The PDK used here is ASAP7 with modified .lib files: the timing, capacitance and power values were changed, while the .lef, .gds and wire RC files are unchanged. All results below are for the modified .lib, and differ from what the original PDK gives.

`config.mk`:
```
export PLATFORM = asap7
export DESIGN_NAME = coarse_ctrl
export DESIGN_NICKNAME = d
export VERILOG_FILES = /design/src/rtl/coarse_ctrl.sv
export SDC_FILE = /design/constraint.sdc
export NUM_CORES = 1
export LEC_CHECK = 0
export ABC_AREA = 1
export BC_NLDM_LIB_FILES = /design/modified/asap7sc7p5t_AO_RVT_FF_nldm_211120.lib /design/modified/asap7sc7p5t_INVBUF_RVT_FF_nldm_220122.lib /design/modified/asap7sc7p5t_OA_RVT_FF_nldm_211120.lib /design/modified/asap7sc7p5t_SIMPLE_RVT_FF_nldm_211120.lib /design/modified/asap7sc7p5t_SEQ_RVT_FF_nldm_220123.lib
export BUFFER_PORTS_ARGS = -buffer_cell BUFx3_ASAP7_75t_R
export CAP_MARGIN = 40
export CORE_MARGIN = 0.75
export CORE_UTILIZATION = 63
export CORNER = BC
export CTS_CLUSTER_DIAMETER = 15
export DETAILED_ROUTE_END_ITERATION = 7
export PLACE_DENSITY = 0.87
export SLEW_MARGIN = 0
export SYNTH_ARGS = -nofsm -noshare
export SYNTH_HDL_FRONTEND = slang
export SYNTH_SLANG_ARGS = --single-unit
```
`constraint.sdc`:
```
# times in ps, capacitances in fF
create_clock -name clk -period 180 [get_ports clk]
set_clock_uncertainty 5 [all_clocks]
set_input_delay 9 -clock clk [delete_from_list [all_inputs] [get_ports clk]]
set_output_delay 9 -clock clk [all_outputs]
set_load 3 [all_outputs]
```
`src/rtl/coarse_ctrl.sv`:
```
// Coarse resolver loop controller for one CDU channel.
// Decodes the high-order read-counter bits into the active-low coarse switch
// selects. Samples the threshold comparators once per reference cycle, after
// the switches have settled. Issues single-clock up/down count requests until
// the coarse error nulls, and steps past the false 180-degree null.
module coarse_ctrl #(
  parameter int unsigned SETTLE_CYCLES = 8
) (
  input  logic       clk,
  input  logic       rst_n,
  input  logic       enable,
  input  logic [5:0] rc,
  input  logic       strobe,
  input  logic       _TLC1H,
  input  logic       _TLC2H,
  input  logic       _ADHI,
  output logic       _DC1,
  output logic       _DC2,
  output logic       _DC3,
  output logic       _DC4,
  output logic       _DC5,
  output logic       _DC6,
  output logic       _DC7,
  output logic       _DC8,
  output logic       _DC9,
  output logic       _DC10,
  output logic       _DC11,
  output logic       _DC12,
  output logic       cnt_up,
  output logic       cnt_dn,
  output logic       coarse_null,
  output logic       ambig,
  output logic       tlc_err
);

  typedef enum logic [1:0] {OFF, SETTLE, WAIT, PULSE} state_t;

  localparam logic [7:0] SETTLE_LOAD = 8'(SETTLE_CYCLES);

  // Active-low switch word for a read-counter value; bit i drives _DC(i+1).
  function automatic logic [11:0] decode(input logic [5:0] r);
    logic [11:0] w;
    w = '1;
    case (r[5:3])
      3'd0, 3'd7: w[0] = 1'b0;
      3'd1, 3'd6: w[1] = 1'b0;
      3'd3, 3'd4: w[2] = 1'b0;
      default:    w[3] = 1'b0;
    endcase
    case (r[5:3])
      3'd0, 3'd3: w[6] = 1'b0;
      3'd1, 3'd2: w[7] = 1'b0;
      3'd4, 3'd7: w[4] = 1'b0;
      default:    w[5] = 1'b0;
    endcase
    w[9]  = ~r[2];
    w[10] = ~r[1];
    w[11] = ~r[0];
    return w;
  endfunction

  state_t      state_q, state_d;
  logic [7:0]  cnt_q, cnt_d;
  logic [11:0] dc_q, dc_d;
  logic        up_d, dn_d, ambig_d, null_d, err_d;
  logic        dc_chg, false_null;

  assign dc_d   = enable ? decode(rc) : '1;
  assign dc_chg = (dc_d != dc_q);

  // A null facing the wrong way: sine switch at the 0/7 or 3/4 octants with
  // the cosine polarity contradicting it.
  assign false_null = (((rc[5:3] == 3'd0) || (rc[5:3] == 3'd7)) && !_ADHI) ||
                      (((rc[5:3] == 3'd3) || (rc[5:3] == 3'd4)) &&  _ADHI);

  // Next-state, settle counter and sample decisions.
  always_comb begin
    // NOTE: every output of this block gets a default first so no path can
    // leave one unassigned and infer a latch.
    state_d = state_q;
    cnt_d   = cnt_q;
    up_d    = 1'b0;
    dn_d    = 1'b0;
    ambig_d = ambig;
    null_d  = coarse_null;
    err_d   = tlc_err;
    if (!enable) begin
      state_d = OFF;
      cnt_d   = '0;
      ambig_d = 1'b0;
      null_d  = 1'b0;
      err_d   = 1'b0;
    end else begin
      case (state_q)
        OFF: begin
          state_d = SETTLE;
          cnt_d   = SETTLE_LOAD;
        end
        SETTLE: begin
          if (dc_chg) begin
            cnt_d = SETTLE_LOAD;
          end else if (cnt_q <= 8'd1) begin
            cnt_d   = '0;
            state_d = WAIT;
          end else begin
            cnt_d = cnt_q - 8'd1;
          end
        end
        WAIT: begin
          if (dc_chg) begin
            state_d = SETTLE;
            cnt_d   = SETTLE_LOAD;
          end else if (strobe) begin
            unique case ({_TLC1H, _TLC2H})
              2'b10: begin
                state_d = PULSE;
                up_d    = 1'b1;
                ambig_d = 1'b0;
                null_d  = 1'b0;
              end
              2'b01: begin
                state_d = PULSE;
                dn_d    = 1'b1;
                ambig_d = 1'b0;
                null_d  = 1'b0;
              end
              2'b11: begin
                err_d   = 1'b1;
                ambig_d = 1'b0;
                null_d  = 1'b0;
              end
              2'b00: begin
                // While slewing off a false null, every in-band sample keeps
                // counting up; only a threshold hit ends the slew.
                if (ambig || false_null) begin
                  state_d = PULSE;
                  up_d    = 1'b1;
                  ambig_d = 1'b1;
                  null_d  = 1'b0;
                end else begin
                  null_d  = 1'b1;
                end
              end
            endcase
          end
        end
        PULSE: begin
          state_d = SETTLE;
          cnt_d   = SETTLE_LOAD;
        end
      endcase
    end
  end

  // State, switch word and registered outputs.
  always_ff @(posedge clk or negedge rst_n) begin
    if (!rst_n) begin
      state_q     <= OFF;
      cnt_q       <= '0;
      dc_q        <= '1;
      cnt_up      <= 1'b0;
      cnt_dn      <= 1'b0;
      ambig       <= 1'b0;
      coarse_null <= 1'b0;
      tlc_err     <= 1'b0;
    end else begin
      // NOTE: non-blocking assignments so every register samples the values
      // from before this edge, independent of statement order.
      state_q     <= state_d;
      cnt_q       <= cnt_d;
      dc_q        <= dc_d;
      cnt_up      <= up_d;
      cnt_dn      <= dn_d;
      ambig       <= ambig_d;
      coarse_null <= null_d;
      tlc_err     <= err_d;
    end
  end

  assign {_DC12, _DC11, _DC10, _DC9, _DC8, _DC7,
          _DC6,  _DC5,  _DC4,  _DC3, _DC2, _DC1} = dc_q;

endmodule

```
`asap7_excerpts/config.mk`:
```
# Excerpt of asap7/config.mk
# A value set with ?= is a default, which the design's own settings replace.
export DONT_USE_CELLS          = *x1p*_ASAP7* *xp*_ASAP7*
export DONT_USE_CELLS          += SDF* ICG*
export MIN_ROUTING_LAYER       ?= M2
export MIN_CLK_ROUTING_LAYER   ?= M4
export MAX_ROUTING_LAYER       ?= M7
```
`asap7_excerpts/tech.lef`:
```
# Excerpt of asap7/lef/asap7_tech_1x_201209.lef
LAYER M2
  TYPE ROUTING ;
  DIRECTION HORIZONTAL ;
  WIDTH 0.018 ;
  PITCH 0.045 0.036 ;
END M2
LAYER M3
  TYPE ROUTING ;
  DIRECTION VERTICAL ;
  PITCH 0.036 ;
  WIDTH 0.018 ;
END M3
LAYER M4
  TYPE ROUTING ;
  DIRECTION HORIZONTAL ;
  PITCH 0.048 ;
  WIDTH 0.024 ;
END M4
LAYER M5
  TYPE ROUTING ;
  DIRECTION VERTICAL ;
  PITCH 0.048 ;
  WIDTH 0.024 ;
END M5
LAYER M6
  TYPE ROUTING ;
  DIRECTION HORIZONTAL ;
  PITCH 0.064 ;
  WIDTH 0.032 ;
END M6
LAYER M7
  TYPE ROUTING ;
  DIRECTION VERTICAL ;
  PITCH 0.064 ;
  WIDTH 0.032 ;
  TYPE ROUTING ;
  DIRECTION VERTICAL ;
END M7
# Excerpt of asap7/lef/asap7sc7p5t_28_R_1x_220121a.lef
SITE asap7sc7p5t
  CLASS CORE ;
  SIZE 0.054 BY 0.270 ;
END asap7sc7p5t
```
`asap7_excerpts/setRC.tcl`:
```
# Excerpt of asap7/setRC.tcl
# Resistance in kohm and capacitance in fF, per um of wire. Final timing uses extracted values instead.
set_layer_rc -layer M2 -resistance 4.62311E-02 -capacitance 1.84542E-01
set_layer_rc -layer M3 -resistance 3.63251E-02 -capacitance 1.53955E-01
set_layer_rc -layer M4 -resistance 2.03083E-02 -capacitance 1.89434E-01
set_layer_rc -layer M5 -resistance 1.93005E-02 -capacitance 1.71593E-01
set_layer_rc -layer M6 -resistance 1.18619E-02 -capacitance 1.76146E-01
set_layer_rc -layer M7 -resistance 1.25311E-02 -capacitance 1.47030E-01
set_wire_rc -signal -resistance 3.23151E-02 -capacitance 1.73323E-01
set_wire_rc -clock -resistance 5.13971E-02 -capacitance 1.44549E-01
```
`asap7_excerpts/modified/cells.lib`:
```
/* modified .lib: these are not the original PDK's values */
/* An excerpt, not the whole library; the values are the modified ones that the flow read. Cells:
   for some kinds of gate, the type with the most total area after synthesis of the first run. Some
   cells of the worst setup path after synthesis of the first run are included. Delay tables are
   given for some arcs of that path, cut to the rows and columns near its slews and loads. The other
   tables are samples, cut to their first index points. All files have the units and conditions of
   the first. Everything else is left out. */
/* /design/modified/asap7sc7p5t_AO_RVT_FF_nldm_211120.lib (modified) */
library (asap7sc7p5t_AO_RVT_FF_nldm_211120) {
  delay_model : table_lookup;
  capacitive_load_unit (1,ff);
  leakage_power_unit : "1pW";
  time_unit : "1ps";
  voltage_unit : "1V";
  nom_voltage : 0.77;
  lu_table_template (delay_template_7x7_x1) {
    variable_1 : input_net_transition;
    variable_2 : total_output_net_capacitance;
  }
  cell (AOI21x1_ASAP7_75t_R) {
    area : 0.11664;
    leakage_power () {
      value : 84.0243;
    }
    pin (Y) {
      direction : output;
      function : "(!A1 * !B) + (!A2 * !B)";
      max_capacitance : 23.04;
      timing () {
        related_pin : "A1";
        timing_sense : negative_unate;
        timing_type : combinational;
        cell_rise (delay_template_7x7_x1) {
          index_1 ("5, 10");
          index_2 ("0.36, 0.72");
          values ( \
            "3.28248, 3.8524", \
            "3.79959, 4.43318" \
          );
        }
      }
    }
    pin (A1) {
      direction : input;
      capacitance : 1.00423;
      rise_capacitance : 0.990857;
      fall_capacitance : 1.00423;
    }
    pin (A2) {
      direction : input;
      capacitance : 0.882714;
      rise_capacitance : 0.88196;
      fall_capacitance : 0.882714;
    }
    pin (B) {
      direction : input;
      capacitance : 1.00571;
      rise_capacitance : 1.00571;
      fall_capacitance : 1.0037;
    }
  }
}
/* /design/modified/asap7sc7p5t_INVBUF_RVT_FF_nldm_220122.lib (modified) */
library (asap7sc7p5t_INVBUF_RVT_FF_nldm_211120) {
  lu_table_template (delay_template_7x7_x1) {
    variable_1 : input_net_transition;
    variable_2 : total_output_net_capacitance;
  }
  cell (BUFx6f_ASAP7_75t_R) {
    area : 0.1458;
    leakage_power () {
      value : 166.995;
    }
    pin (Y) {
      direction : output;
      function : "A";
      max_capacitance : 184.32;
      timing () {
        related_pin : "A";
        timing_sense : positive_unate;
        timing_type : combinational;
        cell_rise (delay_template_7x7_x1) {
          index_1 ("5, 10, 20");
          index_2 ("2.88, 5.76");
          values ( \
            "9.27907, 10.689", \
            "10.5868, 11.9896", \
            "12.691, 14.1101" \
          );
        }
      }
    }
    pin (A) {
      direction : input;
      capacitance : 0.933212;
      rise_capacitance : 0.933212;
      fall_capacitance : 0.930734;
    }
  }
  cell (INVx1_ASAP7_75t_R) {
    area : 0.04374;
    leakage_power () {
      value : 22.5052;
    }
    pin (Y) {
      direction : output;
      function : "!A";
      max_capacitance : 46.08;
      timing () {
        related_pin : "A";
        timing_sense : negative_unate;
        timing_type : combinational;
        cell_fall (delay_template_7x7_x1) {
          index_1 ("5, 10");
          index_2 ("2.88, 5.76");
          values ( \
            "8.36724, 14.1033", \
            "9.77794, 15.4582" \
          );
        }
      }
    }
    pin (A) {
      direction : input;
      capacitance : 0.622182;
      rise_capacitance : 0.622147;
      fall_capacitance : 0.622182;
    }
  }
}
/* /design/modified/asap7sc7p5t_OA_RVT_FF_nldm_211120.lib (modified) */
library (asap7sc7p5t_OA_RVT_FF_nldm_211120) {
  lu_table_template (delay_template_7x7_x1) {
    variable_1 : input_net_transition;
    variable_2 : total_output_net_capacitance;
  }
  power_lut_template (power_template_7x7_x1) {
    variable_1 : input_transition_time;
    variable_2 : total_output_net_capacitance;
  }
  cell (OAI21x1_ASAP7_75t_R) {
    area : 0.11664;
    leakage_power () {
      value : 92.4903;
    }
    pin (Y) {
      direction : output;
      function : "(!A1 * !A2) + (!B)";
      max_capacitance : 46.08;
      timing () {
        related_pin : "A1";
        timing_sense : negative_unate;
        timing_type : combinational;
        cell_fall (delay_template_7x7_x1) {
          index_1 ("5, 10");
          index_2 ("0.72, 1.44");
          values ( \
            "3.11046, 3.93955", \
            "3.51536, 4.42979" \
          );
        }
      }
      internal_power () {
        related_pin : "B";
        when : "(!A1 * A2)";
        rise_power (power_template_7x7_x1) {
          index_1 ("5, 10");
          index_2 ("0.72, 1.44");
          values ( \
            "0.560414, 0.57125", \
            "0.547431, 0.55397" \
          );
        }
      }
    }
    pin (A1) {
      direction : input;
      capacitance : 0.855055;
      rise_capacitance : 0.855055;
      fall_capacitance : 0.845195;
    }
    pin (A2) {
      direction : input;
      capacitance : 0.744455;
      rise_capacitance : 0.743551;
      fall_capacitance : 0.744455;
    }
    pin (B) {
      direction : input;
      capacitance : 0.951434;
      rise_capacitance : 0.951006;
      fall_capacitance : 0.951434;
    }
  }
}
/* /design/modified/asap7sc7p5t_SIMPLE_RVT_FF_nldm_211120.lib (modified) */
library (asap7sc7p5t_SIMPLE_RVT_FF_nldm_250407) {
  lu_table_template (delay_template_7x7) {
    variable_1 : input_net_transition;
    variable_2 : total_output_net_capacitance;
  }
  power_lut_template (power_template_7x7) {
    variable_1 : input_transition_time;
    variable_2 : total_output_net_capacitance;
  }
  cell (AND3x1_ASAP7_75t_R) {
    area : 0.08748;
    cell_leakage_power : 76.0891;
    leakage_power () {
      value : 76.0891;
    }
    pin (Y) {
      direction : output;
      function : "(A * B * C)";
      max_capacitance : 46.08;
      timing () {
        related_pin : "A";
        timing_sense : positive_unate;
        timing_type : combinational;
        cell_fall (delay_template_7x7) {
          index_1 ("5, 10, 20");
          index_2 ("0.72, 1.44, 2.88");
          values ( \
            "8.1088, 9.62299, 12.3787", \
            "9.37548, 10.8891, 13.6582", \
            "11.2786, 12.8474, 15.6636" \
          );
        }
      }
    }
    pin (A) {
      direction : input;
      capacitance : 0.463859;
      rise_capacitance : 0.46322;
      fall_capacitance : 0.463859;
    }
    pin (B) {
      direction : input;
      capacitance : 0.434837;
      rise_capacitance : 0.434837;
      fall_capacitance : 0.426906;
    }
    pin (C) {
      direction : input;
      capacitance : 0.458246;
      rise_capacitance : 0.458246;
      fall_capacitance : 0.449769;
    }
  }
  cell (NAND2x1_ASAP7_75t_R) {
    area : 0.08748;
    cell_leakage_power : 77.4042;
    leakage_power () {
      value : 77.4042;
    }
    pin (Y) {
      direction : output;
      function : "(!A) + (!B)";
      max_capacitance : 46.08;
      timing () {
        related_pin : "B";
        timing_sense : negative_unate;
        timing_type : combinational;
        cell_rise (delay_template_7x7) {
          index_1 ("5, 10, 20");
          index_2 ("1.44, 2.88");
          values ( \
            "4.32229, 6.38414", \
            "5.15652, 7.2229", \
            "6.6768, 8.9777" \
          );
        }
      }
      internal_power () {
        related_pin : "B";
        rise_power (power_template_7x7) {
          index_1 ("5, 10");
          index_2 ("0.72, 1.44");
          values ( \
            "0.209784, 0.229361", \
            "0.191335, 0.208321" \
          );
        }
      }
    }
    pin (A) {
      direction : input;
      capacitance : 0.733706;
      rise_capacitance : 0.733706;
      fall_capacitance : 0.710811;
    }
    pin (B) {
      direction : input;
      capacitance : 0.734774;
      rise_capacitance : 0.733679;
      fall_capacitance : 0.734774;
    }
  }
  cell (NOR2x1_ASAP7_75t_R) {
    area : 0.08748;
    cell_leakage_power : 32.111;
    leakage_power () {
      value : 32.111;
    }
    pin (Y) {
      direction : output;
      function : "(!A * !B)";
      max_capacitance : 46.08;
      timing () {
        related_pin : "B";
        timing_sense : negative_unate;
        timing_type : combinational;
        cell_fall (delay_template_7x7) {
          index_1 ("5, 10, 20");
          index_2 ("1.44, 2.88");
          values ( \
            "4.09751, 5.97294", \
            "4.89905, 6.79277", \
            "6.17031, 8.42956" \
          );
        }
      }
    }
    pin (A) {
      direction : input;
      capacitance : 0.773502;
      rise_capacitance : 0.747452;
      fall_capacitance : 0.773502;
    }
    pin (B) {
      direction : input;
      capacitance : 0.783975;
      rise_capacitance : 0.783975;
      fall_capacitance : 0.782583;
    }
  }
  cell (TIEHIx1_ASAP7_75t_R) {
    area : 0.04374;
    cell_leakage_power : 0.769713;
    leakage_power () {
      value : 0.769713;
    }
    pin (H) {
      direction : output;
      function : "1";
    }
  }
}
/* /design/modified/asap7sc7p5t_SEQ_RVT_FF_nldm_220123.lib (modified) */
library (asap7sc7p5t_SEQ_RVT_FF_nldm_220123) {
  lu_table_template (delay_template_7x7) {
    variable_1 : input_net_transition;
    variable_2 : total_output_net_capacitance;
  }
  power_lut_template (passive_power_template_7x1) {
    variable_1 : input_transition_time;
  }
  cell (DFFASRHQNx1_ASAP7_75t_R) {
    area : 0.37908;
    leakage_power () {
      value : 144.91;
    }
    pin (QN) {
      direction : output;
      function : "IQN";
      max_capacitance : 46.08;
      timing () {
        related_pin : "CLK";
        timing_sense : non_unate;
        timing_type : rising_edge;
        cell_fall (delay_template_7x7) {
          index_1 ("5, 10, 20");
          index_2 ("1.44, 2.88");
          values ( \
            "32.3526, 37.4053", \
            "33.5823, 38.6356", \
            "35.8191, 40.8793" \
          );
        }
      }
    }
    pin (CLK) {
      direction : input;
      capacitance : 0.337112;
      rise_capacitance : 0.337112;
      fall_capacitance : 0.336982;
      internal_power () {
        when : "(!D * !RESETN * !SETN * !QN)";
        rise_power (passive_power_template_7x1) {
          index_1 ("5, 10, 20");
          values ( \
            "0.357915, 0.352736, 0.34772" \
          );
        }
      }
    }
    pin (D) {
      direction : input;
      capacitance : 0.417697;
      rise_capacitance : 0.417697;
      fall_capacitance : 0.415742;
    }
    pin (RESETN) {
      direction : input;
      capacitance : 0.537949;
      rise_capacitance : 0.537949;
      fall_capacitance : 0.536203;
    }
    pin (SETN) {
      direction : input;
      capacitance : 0.780188;
      rise_capacitance : 0.778614;
      fall_capacitance : 0.780188;
    }
    ff (IQN,IQNN) {
      clear : "!SETN";
      clocked_on : "CLK";
      next_state : "!D";
      preset : "!RESETN";
    }
  }
}
```
# results with the modified .lib
; ---- The excerpt's cells in the synthesized netlist of the first run
[synth_cell_usage]
columns = lib_cell, n, total_area_um2
row1 = DFFASRHQNx1, 26, 9.856
row2 = NAND2x1, 53, 4.636
row3 = OAI21x1, 26, 3.033
row4 = NOR2x1, 24, 2.100
row5 = AOI21x1, 15, 1.750
row6 = INVx1, 40, 1.750
row7 = BUFx6f, 4, 0.583
row8 = AND3x1, 5, 0.437
row9 = TIEHIx1, 1, 0.044
row10 = other types (18), 53, 7.786
row11 = all cells, 247, 31.974

; ---- Slew, load and delay along the worst setup path after synthesis of the first run
; Ideal clock, no wire load.
[synth_launch]
kind = reg-to-reg
launch_clk_at_ps = 0.0
[synth_arcs]
columns = lib_cell, pins, edges, in_slew_ps, fanout, load_fF, arc_delay_ps, t_out_ps
row1 = DFFASRHQNx1, CLK -> QN, rise -> fall, 0.0, 3, 2.07, 33.3, 33.3
row2 = NAND2x1, B -> Y, fall -> rise, 18.0, 2, 1.48, 6.4, 39.8
row3 = INVx1, A -> Y, rise -> fall, 8.3, 4, 2.93, 9.4, 49.1
row4 = AND3x1, A -> Y, fall -> fall, 13.8, 2, 1.47, 11.7, 60.8
row5 = INVx1, A -> Y, fall -> rise, 7.8, 2, 1.64, 7.4, 68.2
row6 = NOR2x1, B -> Y, rise -> fall, 10.3, 3, 2.07, 5.8, 74.0
row7 = NAND2x1, B -> Y, fall -> rise, 8.3, 3, 2.26, 6.0, 80.0
row8 = NOR2x1, B -> Y, rise -> fall, 10.5, 3, 2.21, 6.0, 86.0
row9 = INVx1, A -> Y, fall -> rise, 8.6, 1, 0.86, 5.7, 91.7
row10 = OAI21x1, A1 -> Y, rise -> fall, 6.8, 1, 1.00, 3.6, 95.3
row11 = AOI21x1, A1 -> Y, fall -> rise, 5.4, 1, 0.42, 3.4, 98.7
[synth_capture]
arrival_time_ps = 98.7
required_time_ps = 163.3
slack_ps = 64.6

# results with the modified .lib
==> results by group, run 1 <==
Global route
  – First-pass GRT wire length: 903 µm
  – Largest net degree at the start of global routing: 27
  – Grt total ovfl: 0
  – GRT Util Overall: 9.15%
  – Vias in the first global route: 2174

Placement
  – Cell count after placement: 347
  – Pre-CTS setup slack: 58.7 ps
  – Placed inst area: 36.1 µm²
  – DP HPWL: 392 µm
  – Port Buffers: 28
  – GPL Wtd Cong: 0.516

STA
  – Pins over their slew limit: 0
  – Fin. Hold Viols: 1
  – Worst setup slack after layout: 55.9 ps
  – Worst-Margin Slew: 59.4 ps
  – Tcrit/Tclk final: 69.0%
  – Achievable clock frequency: 8060 MHz
  – Worst slew margin: 81.4%
  – RSZ-0062 raised after global routing: false
  – Final setup vio count: 0
  – Tmin final: 124 ps
  – Final worst hold slack: -0.300 ps
  – Final setup TNS: 0 ps

Route
  – Pre-Repair DR Iteration Count: 2
  – Vias per inst: 5.80
  – Drt initial violations: 21
  – Post-route ant nets: 0
  – DRC: 0
  – Final WL: 516 µm
  – Routed wire length per instance: 1.34 µm
  – Vias: 2237

Cells and area
  – Finished Layout Cells: 386
  – Nets: 348
  – Final Cell Area: 39.0 µm²
  – Layout cell share with drive strength beyond 1: 26.6%
  – # diodes: 0
  – Most frequent cells in the layout: NAND2x1 (53), INVx1 (40), BUFx2 (38), BUFx3 (29), TIEHIx1 (27)
  – Area growth syn-to-layout: 21.8%
  – Commonest non-fill, non-tap cell in the layout: NAND2x1
  – Final Util: 78.4%

Power
  – Sequential share of power: 42.6%
  – Gate power share: 38.6%
  – PnR Total Power: 436 µW
  – Int Power: 283 µW
  – Clock power share: 18.8%
  – Sw frac: 35.1%
  – Pwr dens: 11200 nW/µm²
  – Max VDD drop: 4.08 mV
  – Switching pwr: 153 µW
  – P_leak: 18.4 nW

Setup path
  – Reg2Reg Depth: 10
  – Crit-path slowest cell: DFFASRHQNx1
  – Setup CP Type: reg2reg
  – CP Launch Type: flip-flop
  – CP max FO: 4
  – Worst EP arrival: 138 ps
  – CP cell instances: NAND2x1 > INVx1 > AND3x1 > INVx1 > NOR2x1 > NAND2x1 > NOR2x1 > INVx1 > OAI21x1 > AOI21x1
  – CP most frequent cell: INVx1
  – Critical path required time: 194 ps
  – R2r setup slk: 56 ps
  – Worst Setup End Kind: flip-flop
  – R2R Path Start: cnt_q[0]
  – Crit-path max cell delay: 39 ps
  – Worst R2R End: cnt_q[7]

Clocking
  – Post CTS Setup Buffer Count: 0
  – Clock Sinks: 26
  – H-Tree Depth: 1
  – Clock slew at reported path FFs: 22 ps
  – Root buf cell: BUFx2
  – CTS tree: built
  – Worst skew pair latency: 28 ps
  – Post-CTS Hold Fix Bufs: 34
  – Clock buffer count from CTS: 3
  – CTS resizes: 0
  – CTS Buffer Depth: 2

Floorplanning
  – Core ar.: 49.7 µm²
  – Die Width: 8.62 µm
  – Initial cell density of the core: 64.4%
  – Die area: 74.4 µm²
  – I/O pin total: 30
  – Die Ht: 8.62 µm
  – Number of cell rows: 26

Run
  – Max Cap Violations: 0

Synth
  – Syn_area_per_cell: 0.129 µm²
  – Mapped Area: 32.0 µm²
  – Synth top area share: 30.8%
  – Synthesis Warnings: 1
  – Register area share after synthesis: 30.8%
  – Yosys reg bits: 26
  – Synth area leaders: DFFASRHQNx1 (31%), NAND2x1 (15%), NAND3x1 (9.5%), OAI21x1 (9.5%), NOR2x1 (6.6%)
  – Yosys cell types: 27
  – Yosys top cell by area: DFFASRHQNx1
  – Syn Inst Count: 247

Hold path
  – Hold Path Class: in2async

Status
  – Outcome: finished, violations left
  – Failing checks: hold timing
==> logic make-up (layout without fill, tap and decap cells) <==
| kind of cell | Yosys count | after routing | synth area share (%) |
|---|---|---|---|
| AND/OR/NAND/NOR | 121 | 121 | 42.0 |
| AO/OA/AOI/OAI | 48 | 48 | 17.3 |
| flip-flops | 26 | 26 | 30.8 |
| other | 1 | 27 | 0.137 |
| buffers and inverters | 51 | 112 | 9.76 |
==> area by class of cell <==
class	count	area, µm²
tap	52	1.52
clock buffer	3	0.219
multi-input combinational	169	19.0
fill	247	10.7
tie	27	1.18
sequential	26	9.86
inverter	44	2.08
timing repair buffer	64	5.09
clock inverter	1	0.0583
==> worst max path at each step <==
stage	start	endpoint	slack, ps
after floorplan	cnt_q[0]	cnt_q[7]	65
after global placement	cnt_q[0]	cnt_q[7]	61
after detailed placement	cnt_q[0]	cnt_q[7]	59
after CTS	cnt_q[0]	cnt_q[7]	57
after global routing	cnt_q[0]	cnt_q[7]	51
final	cnt_q[0]	cnt_q[7]	56
==> metal layers <==
layer / global-route usage (%) / vias to the layer above / wire [µm] / part of all wire (%)
M1: - / 915 / - / -
M2: 20.2 / 1218 / 197 / 38
M3: 19.9 / 86 / 272 / 53
M4: 2.23 / 18 / 37 / 7.2
M5: 1.66 / 0 / 9 / 1.7
M6: 0 / 0 / 0 / 0
M7: 0 / - / 0 / 0
==> flip-flops by register name, indices dropped and copies added (netlist names) <==
signal / count
state_q: 2
dc_q: 11
cnt_dn: 1
coarse_null: 1
ambig: 1
cnt_q: 8
cnt_up: 1
tlc_err: 1
==> synth_stat cells (all sizes together) <==
cell	number
INV	44
AOI21	15
BUF	7
NOR2	27
DFFASRHQN	26
TIEHI	1
NAND3	21
AND4	1
OAI22	1
AOI22	1
AO21	3
OAI21	26
NAND2	59
AND3	5
NOR3	5
AND2	3
OA21	2
==> worst max-delay path, delay by kind of cell, from the launching register on <==
| family | cells | cell delay [ps] |
|---|---|---|
| buf+inv | 3 | 25 |
| flops | 1 | 39 |
| simple gates | 5 | 38 |
| compound gates | 2 | 7 |
==> power groups by stage <==
| stage | Combinational (mW) | Sequential (mW) | Clock, mW |
|---|---|---|---|
| final | 0.168 | 0.186 | 0.0821 |
| after floorplan | 0.128 | 0.190 | 0 |
| after global placement | 0.150 | 0.191 | 0 |
| after CTS | 0.167 | 0.186 | 0.0828 |
| after detailed placement | 0.151 | 0.191 | 0 |
| after global routing | 0.178 | 0.187 | 0.0903 |
Note: power is estimated with default switching activity, not from simulation.
==> run 2: changes to the inputs <==
--- a/config.mk
+++ b/config.mk
@@ -10,11 +10,11 @@
 export BUFFER_PORTS_ARGS = -buffer_cell BUFx3_ASAP7_75t_R
 export CAP_MARGIN = 40
 export CORE_MARGIN = 0.75
-export CORE_UTILIZATION = 63
+export CORE_UTILIZATION = 59
 export CORNER = BC
 export CTS_CLUSTER_DIAMETER = 15
 export DETAILED_ROUTE_END_ITERATION = 7
-export PLACE_DENSITY = 0.87
+export PLACE_DENSITY = 0.82
 export SLEW_MARGIN = 0
 export SYNTH_ARGS = -nofsm -noshare
 export SYNTH_HDL_FRONTEND = slang
==> constraint.sdc (replaced) <==
# times in ps, capacitances in fF
create_clock -name clk -period 130 [get_ports clk]
set_clock_uncertainty 5 [all_clocks]
set_input_delay 6.5 -clock clk [delete_from_list [all_inputs] [get_ports clk]]
set_output_delay 6.5 -clock clk [all_outputs]
set_load 3 [all_outputs]
# results with the modified .lib
==> run 2 against run 1 <==
Net effect:
- the run now ends clean
- combinational power grew 46%
- final area increased by 2.3%
- register-to-register slack worse by 45 ps
- die area increased by 5.6%
- non-clock buffer count increased by 11
- largest cell class unchanged
- critical endpoint is now cnt_q[2]
- critical path depth rose by 6
==> results by group, run 2 (synthesis gave the netlist of run 1 again) <==
Status
  – Outcome: finished, final reports clean

STA
  – Final setup vio count: 0
  – RSZ-0062 raised after global routing: false
  – Worst setup slack after layout: 8.98 ps
  – Tcrit/Tclk final: 93.1%
  – Final worst hold slack: 0.948 ps
  – Worst slew margin: 79.5%
  – Final setup TNS: 0 ps
  – Achievable clock frequency: 8260 MHz
  – Tmin final: 121 ps
  – Worst-Margin Slew: 65.4 ps
  – Fin. Hold Viols: 0
  – Pins over their slew limit: 0

Power
  – Clock power share: 19.0%
  – PnR Total Power: 620 µW
  – Gate power share: 39.5%
  – Max VDD drop: 4.49 mV
  – Sequential share of power: 41.5%
  – Int Power: 400 µW
  – Pwr dens: 15600 nW/µm²
  – Sw frac: 35.5%
  – P_leak: 18.8 nW
  – Switching pwr: 220 µW

Cells and area
  – Commonest non-fill, non-tap cell in the layout: NAND2x1
  – # diodes: 0
  – Final Util: 74.5%
  – Largest Register: dc_q
  – Layout cell share with drive strength beyond 1: 29.0%
  – Fillers: 247
  – Most frequent cells in the layout: NAND2x1 (53), BUFx2 (46), INVx1 (40), BUFx3 (32), TIEHIx1 (27)
  – Nets: 359
  – Register area: 9.86 µm²
  – Leading registers by flop count: dc_q x11, cnt_q x8, state_q x2
  – Area growth syn-to-layout: 24.7%
  – Multi-input gate area: 19.0 µm²
  – Finished Layout Cells: 399
  – Largest register FFs: 11
  – Final Cell Area: 39.9 µm²

Floorplanning
  – Die area: 78.5 µm²
  – Number of cell rows: 27
  – I/O pin total: 30
  – Die Ht: 8.86 µm
  – Initial cell density of the core: 59.7%
  – Die Width: 8.86 µm
  – Core ar.: 53.5 µm²

Setup path
  – Crit-path max cell delay: 18 ps
  – CP cell instances: BUFx2 > BUFx2 > BUFx3 > BUFx2 > NAND2x1 > BUFx2 > NAND2x1 > BUFx2 > NAND2x1 > NOR2x1 > NOR2x1 > NAND3x1 > NOR2x1 > NAND3x1 > NAND3x1 > AOI21x1
  – CP max FO: 7
  – R2r setup slk: 11 ps
  – Setup CP Type: in2reg
  – CP most frequent cell: BUFx2
  – Worst EP arrival: 135 ps
  – Worst Setup End Kind: flip-flop
  – CP Launch Type: input port
  – Critical path required time: 144 ps
  – Crit-path slowest cell: BUFx2

Global route
  – GRT Util Overall: 10.0%
  – Vias in the first global route: 2317
  – Grt total ovfl: 0
  – First-pass GRT wire length: 1.02 mm
  – Largest net degree at the start of global routing: 27

Clocking
  – Clock Sinks: 26
  – Worst skew pair latency: 28 ps
  – CTS resizes: 0
  – H-Tree Depth: 1
  – Clock buffer count from CTS: 3
  – CTS tree: built
  – CTS Buffer Depth: 2
  – Clock slew at reported path FFs: 23 ps
  – Root buf cell: BUFx2

Route
  – Drt initial violations: 26
  – Routed wire length per instance: 1.45 µm
  – Vias per inst: 5.88
  – Pre-Repair DR Iteration Count: 3
  – Final WL: 577 µm
  – DRC: 0
  – Vias: 2346
  – Post-route ant nets: 0

Placement
  – Cell count after placement: 352
  – Pre-CTS setup slack: 14.4 ps
  – GPL Wtd Cong: 0.565
  – Placed inst area: 36.5 µm²
  – DP HPWL: 413 µm
  – Port Buffers: 28

Run
  – Max Cap Violations: 0

Hold path
  – Hold Path Class: in2reg
run 2: worst paths after layout:
path                              from     endpoint  depth (start not counted)
min reg2reg                coarse_null  coarse_null                          1
max                              rc[5]     cnt_q[2]                         16
min                             enable      dc_q[9]                          4
min in group asynchronous        rst_n     cnt_q[0]                          4
max in group asynchronous        rst_n      dc_q[2]                          4
max reg2reg                    dc_q[9]       cnt_dn                         12
run 2: final cells by class:
cell class / count / area share [%]
Inverter: 44 / 5.23
Tie cell: 27 / 2.96
Timing Repair Buffer: 75 / 14.9
Sequential cell: 26 / 24.7
Multi-Input combinational cell: 169 / 47.5
Tap cell: 54 / 3.95
Clock inverter: 1 / 0.146
Clock buffer: 3 / 0.549
run 2: critical path, delay by kind of cell:
| family | cells | cell delay (ps) |
|---|---|---|
| simple gates | 9 | 50 |
| compound gates | 1 | 4 |
| buf+inv | 6 | 71 |
run 2: metal layers:
| metal | vias up | GRT usage (%) | routed length [µm] |
|---|---|---|---|
| M1 | 938 | - | - |
| M6 | 0 | 0 | 0 |
| M5 | 0 | 2.22 | 12 |
| M2 | 1270 | 22.4 | 209 |
| M4 | 21 | 2.12 | 46 |
| M3 | 117 | 21.6 | 308 |
| M7 | - | 0 | 0 |
run 2: power groups by stage:
stage	clock network (mW)	registers (mW)	logic, mW
2_1_floorplan	0	0.263	0.177
3_3_place_gp	0	0.265	0.211
3_5_place_dp	0	0.265	0.213
4_1_cts	0.118	0.257	0.243
5_1_grt	0.126	0.258	0.259
6_report	0.118	0.258	0.245
run 2: what timing repair did:
item                                    4_1_cts  5_1_grt
endpoints found under the hold margin        43        0
endpoints found under the setup margin        0        0
hold buffers                                 43        0
setup buffers                                 0        0
==> run 3: changes to the inputs <==
--- a/config.mk
+++ b/config.mk
@@ -10,11 +10,11 @@
 export BUFFER_PORTS_ARGS = -buffer_cell BUFx3_ASAP7_75t_R
 export CAP_MARGIN = 40
 export CORE_MARGIN = 0.75
-export CORE_UTILIZATION = 59
+export CORE_UTILIZATION = 53
 export CORNER = BC
 export CTS_CLUSTER_DIAMETER = 15
 export DETAILED_ROUTE_END_ITERATION = 7
-export PLACE_DENSITY = 0.82
+export PLACE_DENSITY = 0.78
 export SLEW_MARGIN = 0
 export SYNTH_ARGS = -nofsm -noshare
 export SYNTH_HDL_FRONTEND = slang
==> constraint.sdc (replaced) <==
# times in ps, capacitances in fF
create_clock -name clk -period 110 [get_ports clk]
set_clock_uncertainty 5 [all_clocks]
set_input_delay 5.5 -clock clk [delete_from_list [all_inputs] [get_ports clk]]
set_output_delay 5.5 -clock clk [all_outputs]
set_load 3 [all_outputs]
# results with the modified .lib
==> run 3 against run 2 <==
Net effect:
- utilization is 2.1 points lower
- critical path depth fell by 5
- the run now ends with setup timing unresolved
- non-clock buffer count rose by 23
- clock power up 52%
- setup slack worse by 11 ps
- combinational power increased by 30%
- register-to-register slack worse by 13 ps
- highest routed layer unchanged
- power increased by 29%
- critical path type is now reg2reg
- count of clock-buffer cells in the layout is 1 higher
- first-iteration DRC count increased by 100%
==> results by group, run 3 (synthesis gave the netlist of run 1 again) <==
Global route
  – Vias in the first global route: 2417
  – Grt total ovfl: 0
  – First-pass GRT wire length: 1.03 mm
  – GRT Util Overall: 9.13%
  – Largest net degree at the start of global routing: 27

Setup path
  – CP Launch Type: flip-flop
  – CP max FO: 6
  – Critical path required time: 123 ps
  – R2r setup slk: -2 ps
  – Worst Setup End Kind: flip-flop
  – Setup CP Type: reg2reg
  – Worst EP arrival: 125 ps

STA
  – Achievable clock frequency: 8920 MHz
  – Tcrit/Tclk final: 102%
  – Worst slew margin: 79.6%
  – Worst setup slack after layout: -2.06 ps
  – RSZ-0062 raised after global routing: true
  – Tmin final: 112 ps
  – Final worst hold slack: 2.10 ps
  – Final setup TNS: -10.2 ps
  – Final setup vio count: 6
  – Worst-Margin Slew: 65.4 ps
  – Fin. Hold Viols: 0
  – Pins over their slew limit: 0

Status
  – Failing checks: setup timing
  – Outcome: finished, violations left

Route
  – DRC: 0
  – Post-route ant nets: 0
  – Vias per inst: 5.71
  – Drt initial violations: 52
  – Vias: 2422
  – Final WL: 600 µm
  – Routed wire length per instance: 1.42 µm
  – Pre-Repair DR Iteration Count: 4

Cells and area
  – Largest Register: dc_q
  – Final Cell Area: 42.2 µm²
  – Area growth syn-to-layout: 32.1%
  – # diodes: 0
  – Layout cell share with drive strength beyond 1: 34.5%
  – Leading registers by flop count: dc_q x11, cnt_q x8, state_q x2
  – Finished Layout Cells: 424
  – Nets: 382
  – Commonest non-fill, non-tap cell in the layout: NAND2x1
  – Most frequent cells in the layout: NAND2x1 (53), BUFx2 (50), BUFx3 (50), INVx1 (37), TIEHIx1 (27)
  – Largest register FFs: 11

Floorplanning
  – Initial cell density of the core: 54.8%
  – Core ar.: 58.4 µm²
  – Die Width: 9.27 µm
  – Number of cell rows: 28
  – I/O pin total: 30
  – Die Ht: 9.27 µm
  – Die area: 85.9 µm²

Clocking
  – Clock buffer count from CTS: 3
  – CTS Buffer Depth: 2
  – Worst skew pair latency: 28 ps
  – H-Tree Depth: 1
  – Root buf cell: BUFx2
  – CTS tree: built
  – Clock slew at reported path FFs: 22 ps
  – Clock Sinks: 26

Hold path
  – Hold Path Class: in2reg

Placement
  – DP HPWL: 425 µm
  – Placed inst area: 37.8 µm²
  – Port Buffers: 28
  – GPL Wtd Cong: 0.542
  – Cell count after placement: 368

Power
  – Pwr dens: 18900 nW/µm²
  – P_leak: 20.5 nW
  – Max VDD drop: 5.20 mV
  – PnR Total Power: 800 µW

Run
  – Max Cap Violations: 0
==> run 3: cell count changes in the layout (fill, tap and decap cells not counted) <==
| cell | change |
|---|---|
| BUFx2 | +4 |
| BUFx3 | +18 |
| BUFx6f | +1 |
| BUFx8 | +1 |
| INVx1 | -3 |
| INVx2 | +2 |
| NAND3x1 | -1 |
| NAND3x2 | +1 |
==> run 3: path summary, 6_finish.rpt <==
kind	to	from	depth (start not counted)
setup / recovery	cnt_q[5]	dc_q[9]	11
hold / removal	dc_q[2]	rc[5]	5
setup reg to reg	cnt_q[5]	dc_q[9]	11
hold reg to reg	coarse_null	coarse_null	1
max in group asynchronous	dc_q[9]	rst_n	4
min in group asynchronous	cnt_q[5]	rst_n	4
==> run 3: timing repair <==
| action | 4_1_cts | 5_1_grt |
|---|---|---|
| pin swaps | 1 | 6 |
| endpoints found under the setup margin | 6 | 14 |
| gates resized for setup | 0 | 1 |
| hold buffers | 47 | 0 |
| setup buffers | 4 | 1 |
| hold endpoints to repair | 43 | 0 |
==> run 3: power by group <==
part / switching, mW / leakage [nW] / internal (mW)
registers: 0.00909 / 2.24 / 0.292
logic: 0.166 / 18.1 / 0.153
clock network: 0.0865 / 0.181 / 0.0928
total: 0.261 / 20.5 / 0.538
==> run 3: final cells by class <==
cell class / instances / area (µm²)
clock buffers: 4 / 0.394
fillers: 308 / 16.2
inverters: 44 / 2.13
multi-input cells: 169 / 19.1
flip-flops and latches: 26 / 9.86
well taps: 56 / 1.63
tie cells: 27 / 1.18
repair buffers: 98 / 7.95
==> run 3: layer usage <==
metal	vias up	GRT usage [%]	routed length [µm]
M1	982	-	-
M2	1310	19.3	216
M3	105	20.5	328
M4	25	1.84	38
M5	0	2.18	17
M6	0	0	0
M7	-	0	0
==> run 3: stage by stage <==
step	utilization (%)	worst slack (ps)
final	72.3	-2.06
after global routing	72.3	-8.51
after CTS	72.0	-1.59
after detailed placement	64.8	0.403
after global placement	64.8	2.24
after floorplan	-	-2.32
==> run 3: worst max-delay path, cell delays in order (launching register included) <==
cell and delay (ps):
DFFASRHQNx1 39, INVx2 7, NAND2x1 4, NAND2x1 4, INVx1 5, NOR2x1 5
NAND2x2 3, NOR2x2 4, NAND3x2 5, NOR2x2 4, OAI21x1 10, AOI21x1 6
